==> src/rtl/mem_port_arbiter.sv <==
// Round-robin arbiter sharing one burst memory port between the I-cache and D-cache miss paths.
// Each granted request moves a whole cache line as BEATS consecutive memory beats.
module mem_port_arbiter #(
  parameter int LINE_W = 256,
  parameter int BEAT_W = 64
) (
  input  logic              clk,
  input  logic              rst_n,
  input  logic              i_read,
  input  logic [31:0]       i_addr,
  output logic [LINE_W-1:0] i_rdata,
  output logic              i_resp,
  input  logic              d_read,
  input  logic              d_write,
  input  logic [31:0]       d_addr,
  input  logic [LINE_W-1:0] d_wdata,
  output logic [LINE_W-1:0] d_rdata,
  output logic              d_resp,
  output logic              mem_read,
  output logic              mem_write,
  output logic [31:0]       mem_address,
  output logic [BEAT_W-1:0] mem_wdata,
  input  logic [BEAT_W-1:0] mem_rdata,
  input  logic              mem_resp
);

  localparam int BEATS  = LINE_W / BEAT_W;
  localparam int CNT_W  = $clog2(BEATS);
  localparam int OFFS_W = $clog2(LINE_W / 8);

  typedef enum logic [1:0] {IDLE, RD_BURST, WR_BURST, DONE} state_e;

  state_e             state_q, state_d;
  logic               gnt_q;
  logic               last_q;
  logic [31:0]        addr_q;
  logic [CNT_W-1:0]   cnt_q;
  logic [LINE_W-1:0]  line_q;
  logic [LINE_W-1:0]  i_hold_q;
  logic [LINE_W-1:0]  d_hold_q;

  logic i_req, d_req, grant_d, last_beat;

  // gnt_q/last_q encode the requester: 0 = I side, 1 = D side.
  assign i_req     = i_read;
  assign d_req     = d_read | d_write;
  assign grant_d   = d_req & (~i_req | ~last_q);
  assign last_beat = mem_resp & (cnt_q == CNT_W'(BEATS - 1));

  always_ff @(posedge clk or negedge rst_n) begin
    if (!rst_n) state_q <= IDLE;
    else        state_q <= state_d;
  end

  always_comb begin
    state_d = state_q;
    case (state_q)
      IDLE: begin
        if (i_req || d_req)
          state_d = (grant_d && d_write) ? WR_BURST : RD_BURST;
      end
      RD_BURST, WR_BURST: begin
        if (last_beat) state_d = DONE;
      end
      DONE:    state_d = IDLE;
      default: state_d = IDLE;
    endcase
  end

  // Per-side hold registers keep each requester's last line visible between completions.
  always_ff @(posedge clk or negedge rst_n) begin
    if (!rst_n) begin
      gnt_q    <= 1'b0;
      last_q   <= 1'b1;
      addr_q   <= '0;
      cnt_q    <= '0;
      line_q   <= '0;
      i_hold_q <= '0;
      d_hold_q <= '0;
    end else begin
      case (state_q)
        IDLE: begin
          if (i_req || d_req) begin
            gnt_q  <= grant_d;
            addr_q <= grant_d ? {d_addr[31:OFFS_W], OFFS_W'(0)}
                              : {i_addr[31:OFFS_W], OFFS_W'(0)};
            cnt_q  <= '0;
            if (grant_d && d_write) line_q <= d_wdata;
          end
        end
        RD_BURST: begin
          if (mem_resp) begin
            line_q[BEAT_W*cnt_q +: BEAT_W] <= mem_rdata;
            cnt_q <= cnt_q + CNT_W'(1);
          end
        end
        WR_BURST: begin
          if (mem_resp) cnt_q <= cnt_q + CNT_W'(1);
        end
        DONE: begin
          last_q <= gnt_q;
          if (gnt_q) d_hold_q <= line_q;
          else       i_hold_q <= line_q;
        end
        default: ;
      endcase
    end
  end

  always_comb begin
    mem_read    = (state_q == RD_BURST);
    mem_write   = (state_q == WR_BURST);
    mem_address = addr_q;
    mem_wdata   = '0;
    if (state_q == WR_BURST) mem_wdata = line_q[BEAT_W*cnt_q +: BEAT_W];
    i_resp  = (state_q == DONE) && !gnt_q;
    d_resp  = (state_q == DONE) &&  gnt_q;
    i_rdata = i_resp ? line_q : i_hold_q;
    d_rdata = d_resp ? line_q : d_hold_q;
  end

endmodule

==> config.mk <==
export PLATFORM = ihp-sg13g2
export DESIGN_NAME = mem_port_arbiter
export DESIGN_NICKNAME = d
export VERILOG_FILES = /design/src/rtl/mem_port_arbiter.sv
export SDC_FILE = /design/constraint.sdc
export NUM_CORES = 2
export LEC_CHECK = 0
export ABC_AREA = 1
export BUFFER_PORTS_ARGS = -buffer_cell sg13g2_buf_2
export CAP_MARGIN = 40
export CELL_PAD_IN_SITES_DETAIL_PLACEMENT = 0
export CELL_PAD_IN_SITES_GLOBAL_PLACEMENT = 1
export CORE_ASPECT_RATIO = 0.6
export CORE_UTILIZATION = 43
export DETAILED_ROUTE_END_ITERATION = 10
export PLACE_DENSITY = 0.93
export SYNTH_ARGS = -nofsm -noshare
export SYNTH_HDL_FRONTEND = slang
export SYNTH_SLANG_ARGS = --single-unit
==> constraint.sdc <==
create_clock -name clk -period 1.6 [get_ports clk]
set_input_delay 0.16 -clock clk [delete_from_list [all_inputs] [get_ports clk]]
set_output_delay 0.16 -clock clk [all_outputs]
set_load 0.05 [all_outputs]
==> impl_metrics.py <==
metrics = {
    "route": {
        "routed_via_density": 7.16,
        "dr_wl_metal3_um": 118000,
        "wl_metal4_um": 38200,
        "drt-wirelength-per-cell_um": 47.0,
        "routed_wl_um": 295000,
        "drt_pass1_iterations": 5,
        "wl_metal2_um": 135000,
        "drtIter0Drc": 5538,
        "drc": 0,
        "antenna_left": 0,
        "via_count": 44900,
    },
    "clock_tree": {
        "clk_path_buf_depth": 3,
        "clock_latency_ns": 0.38,
        "cts_sinks": 801,
        "htreeDepth": 4,
        "cts_root_buf": "buf_16",
        "numCtsBuffers": 118,
        "cts_tree": "done",
        "clk_pin_slew_ns": 0.03,
    },
    "die": {
        "num_rows": 82,
        "core-area_um2": 161000,
        "dieArea_um2": 192000,
        "die_h_um": 347,
        "nWellTaps": 0,
        "die_x_um": 554,
        "initial_core_util": 0.433,
        "ios": 1002,
    },
    "sta": {
        "final_max_slew_viol_count": 0,
        "fin_crit_ns": 1.92,
        "hold_violations": 0,
        "drv_fanout": 1,
        "rsz0062_at_grt": "yes",
        "worstMarginPinSlew_ns": 0.438,
        "fin_ws_ns": -0.320,
        "max_freq_ghz": 0.521,
        "fin_crit_sh": 1.20,
        "fin_skew_ns": 0.0205,
        "relSlewSlack": 0.825,
        "finalSetupViolations": 419,
    },
    "job": {
        "max_cap_violations": 0,
    },
    "global_route": {
        "grt_max_degree": 17,
        "grt_pass1_vias": 38700,
        "grt_first_pass_wirelength_um": 347000,
        "gr-total-overflow": 0,
        "grt_usage": 0.160,
        "grt_antenna_before_repair": 7,
    },
    "logic_synthesis": {
        "syn_area_per_cell_um2": 16.9,
        "yosys_warnings": 1,
        "netlist_area_um2": 69600,
        "synth_seq_cells": 801,
        "synth_top_flop_cell": "dfrbpq_1",
        "yosysTopAreaCell": "dfrbpq_1",
        "syn_inst": 4108,
        "yosysMostFrequentCell": "dfrbpq_1",
        "synth.distinct_cells": 21,
        "synthTopCellsByArea": "dfrbpq_1 (56%), nand2_2 (8.2%), a21oi_1 (7.9%), nor2_1 (5.4%), nand2_1 (4.4%)",
        "ys_top_cells_by_count": "dfrbpq_1 (801), a21oi_1 (607), nand2_2 (523)",
        "netlist.area_leader.share": 0.564,
        "synth_seq_area_share": 0.564,
    },
    "critical_path": {
        "reg2reg_depth": 20,
        "path_class": "flop to flop",
        "crit_fanout": 8,
        "cp.arrival_ns": 2.18,
        "start_kind": "flop",
        "worst_setup_path_end_kind": "flop",
        "critPathRequiredTime_ns": 1.86,
    },
    "finish": {
        "ff_latch_area_um2": 39200,
        "drive_above_1_share": 0.435,
        "multi_input_area_um2": 27000,
        "nNetsFinal": 6647,
        "area.growth.synth_to_final_pct": 57.1,
        "fillers": 6114,
        "fin_util": 0.680,
    },
    "min_path": {
        "min_path_cells": 5,
        "min_path_type": "primary input to flop",
    },
    "status": {
        "failed_checks": "max-fanout violations, negative setup slack",
        "run_status": "finished, violations left",
    },
    "power_and_ir_drop": {
        "power.leakage_nw": 4700,
        "design_power_total_w": 0.149,
        "max-vdd-ir-drop_v": 0.0420,
        "powerDensity_nw_per_um2": 1360,
    },
    "placed_design": {
        "post-dp-hpwl_um": 184000,
        "portBuffers": 986,
        "place_congestion": 0.605,
    },
}
## cell type report
| type | instances | share of cell area |
|---|---|---|
| tie | 5 | 0.000332 |
| multi-input combinational | 2689 | 0.247 |
| sequential | 801 | 0.359 |
| inverter | 296 | 0.0149 |
| clock buffer | 130 | 0.0539 |
| antenna | 3 | 0.000149 |
| clock inverter | 1 | 0.0000498 |
| timing repair buffer | 2346 | 0.325 |
## placed cells by master (no fill, tap or decap)
master / synthesis / routed
nor2b_2: 0 / 1
buf_1: 45 / 671
nand3_1: 198 / 198
nor2_1: 515 / 394
buf_4: 40 / 96
inv_2: 5 / 6
a22oi_1: 155 / 155
nand2_1: 422 / 421
tielo: 1 / 5
a21oi_2: 1 / 463
buf_16: 26 / 258
dfrbpq_1: 801 / 797
inv_1: 290 / 289
dlygate4sd3_1: 0 / 203
o21ai_1: 197 / 197
nor2_2: 6 / 127
buf_2: 162 / 641
antennanp: 0 / 3
nand2_2: 523 / 524
nand4_1: 64 / 64
dfrbpq_2: 0 / 4
buf_8: 48 / 607
inv_4: 1 / 2
a21oi_1: 607 / 145
## layer usage
layer	up-vias	GRT usage	share of wire
Metal5	-	0.00209	0.012
Metal3	4221	0.254	0.40
Metal2	22000	0.379	0.46
Metal4	253	0.0170	0.13
Metal1	18400	-	-
## where the power goes
part / internal (W) / total [W] / switching, W
registers: 0.0411 / 0.0454 / 0.00432
clock network: 0.0118 / 0.0186 / 0.00685
logic: 0.0341 / 0.0851 / 0.0510
total: 0.0869 / 0.149 / 0.0622
## cell families after synthesis
kind of cell    after synthesis  share of synthesized area
buf+inv                     617                     0.0907
simple gates               1729                      0.216
flops                       801                      0.564
compound gates              960                      0.129
other cells                   1                   0.000104
## path summary, 6_finish.rpt
check | startpoint | to | slack (ns)
min | d_wdata[113] | line_q[113] | 0.09
min reg2reg | i_hold_q[3] | i_hold_q[3] | 0.30
max in group asynchronous | rst_n | line_q[1] | 0.61
max | state_q[1] | i_hold_q[61] | -0.32
min in group asynchronous | rst_n | line_q[148] | 0.34
max reg2reg | state_q[1] | i_hold_q[61] | -0.32
## metrics by stage
| stage | setup WS, ns | hold WS [ns] | TNS (ns) | cell area (µm²) | instances |
|---|---|---|---|---|---|
| 2_1_floorplan | 0.261 | 0.257 | 0 | 69600 | 4112 |
| 3_3_place_gp | 0.0554 | 0.284 | 0 | 81300 | 5496 |
| 3_5_place_dp | -0.156 | 0.288 | -2.66 | 81400 | 5503 |
| 4_1_cts | -0.185 | 0.0000399 | -68.99 | 98400 | 5945 |
| 5_1_grt | -0.332 | 0.0293 | -99.21 | 109000 | 6271 |
| 6_report | -0.320 | 0.0890 | -21.28 | 109000 | 6271 |
## flip-flops by register name, indices dropped and copies added, names as in the netlist
signal	count
line_q	256
last_q	1
mem_address	27
cnt_q	2
state_q	2
i_hold_q	256
gnt_q	1
d_hold_q	256
## critical path: stages (launching register included)
cell and delay (ns):
dfrbpq_2 0.19, nand2_2 0.07, buf_2 0.09, nor2_2 0.07, buf_8 0.13, buf_16 0.11
buf_16 0.08, buf_16 0.07, buf_16 0.07, nor2_2 0.03, a21oi_2 0.11, buf_1 0.10
buf_1 0.07, buf_1 0.08, buf_1 0.07, buf_1 0.08, buf_1 0.08, buf_1 0.08
buf_1 0.07, buf_1 0.09, buf_1 0.08
## repair_timing
action / in CTS / in global routing
gates resized for setup: 1183 / 981
hold buffers: 157 / 46
setup endpoints to repair: 592 / 645
setup buffers: 158 / 309
hold endpoints to repair: 131 / 46
pin swaps: 24 / 38
(Power assumes the default switching activity.)
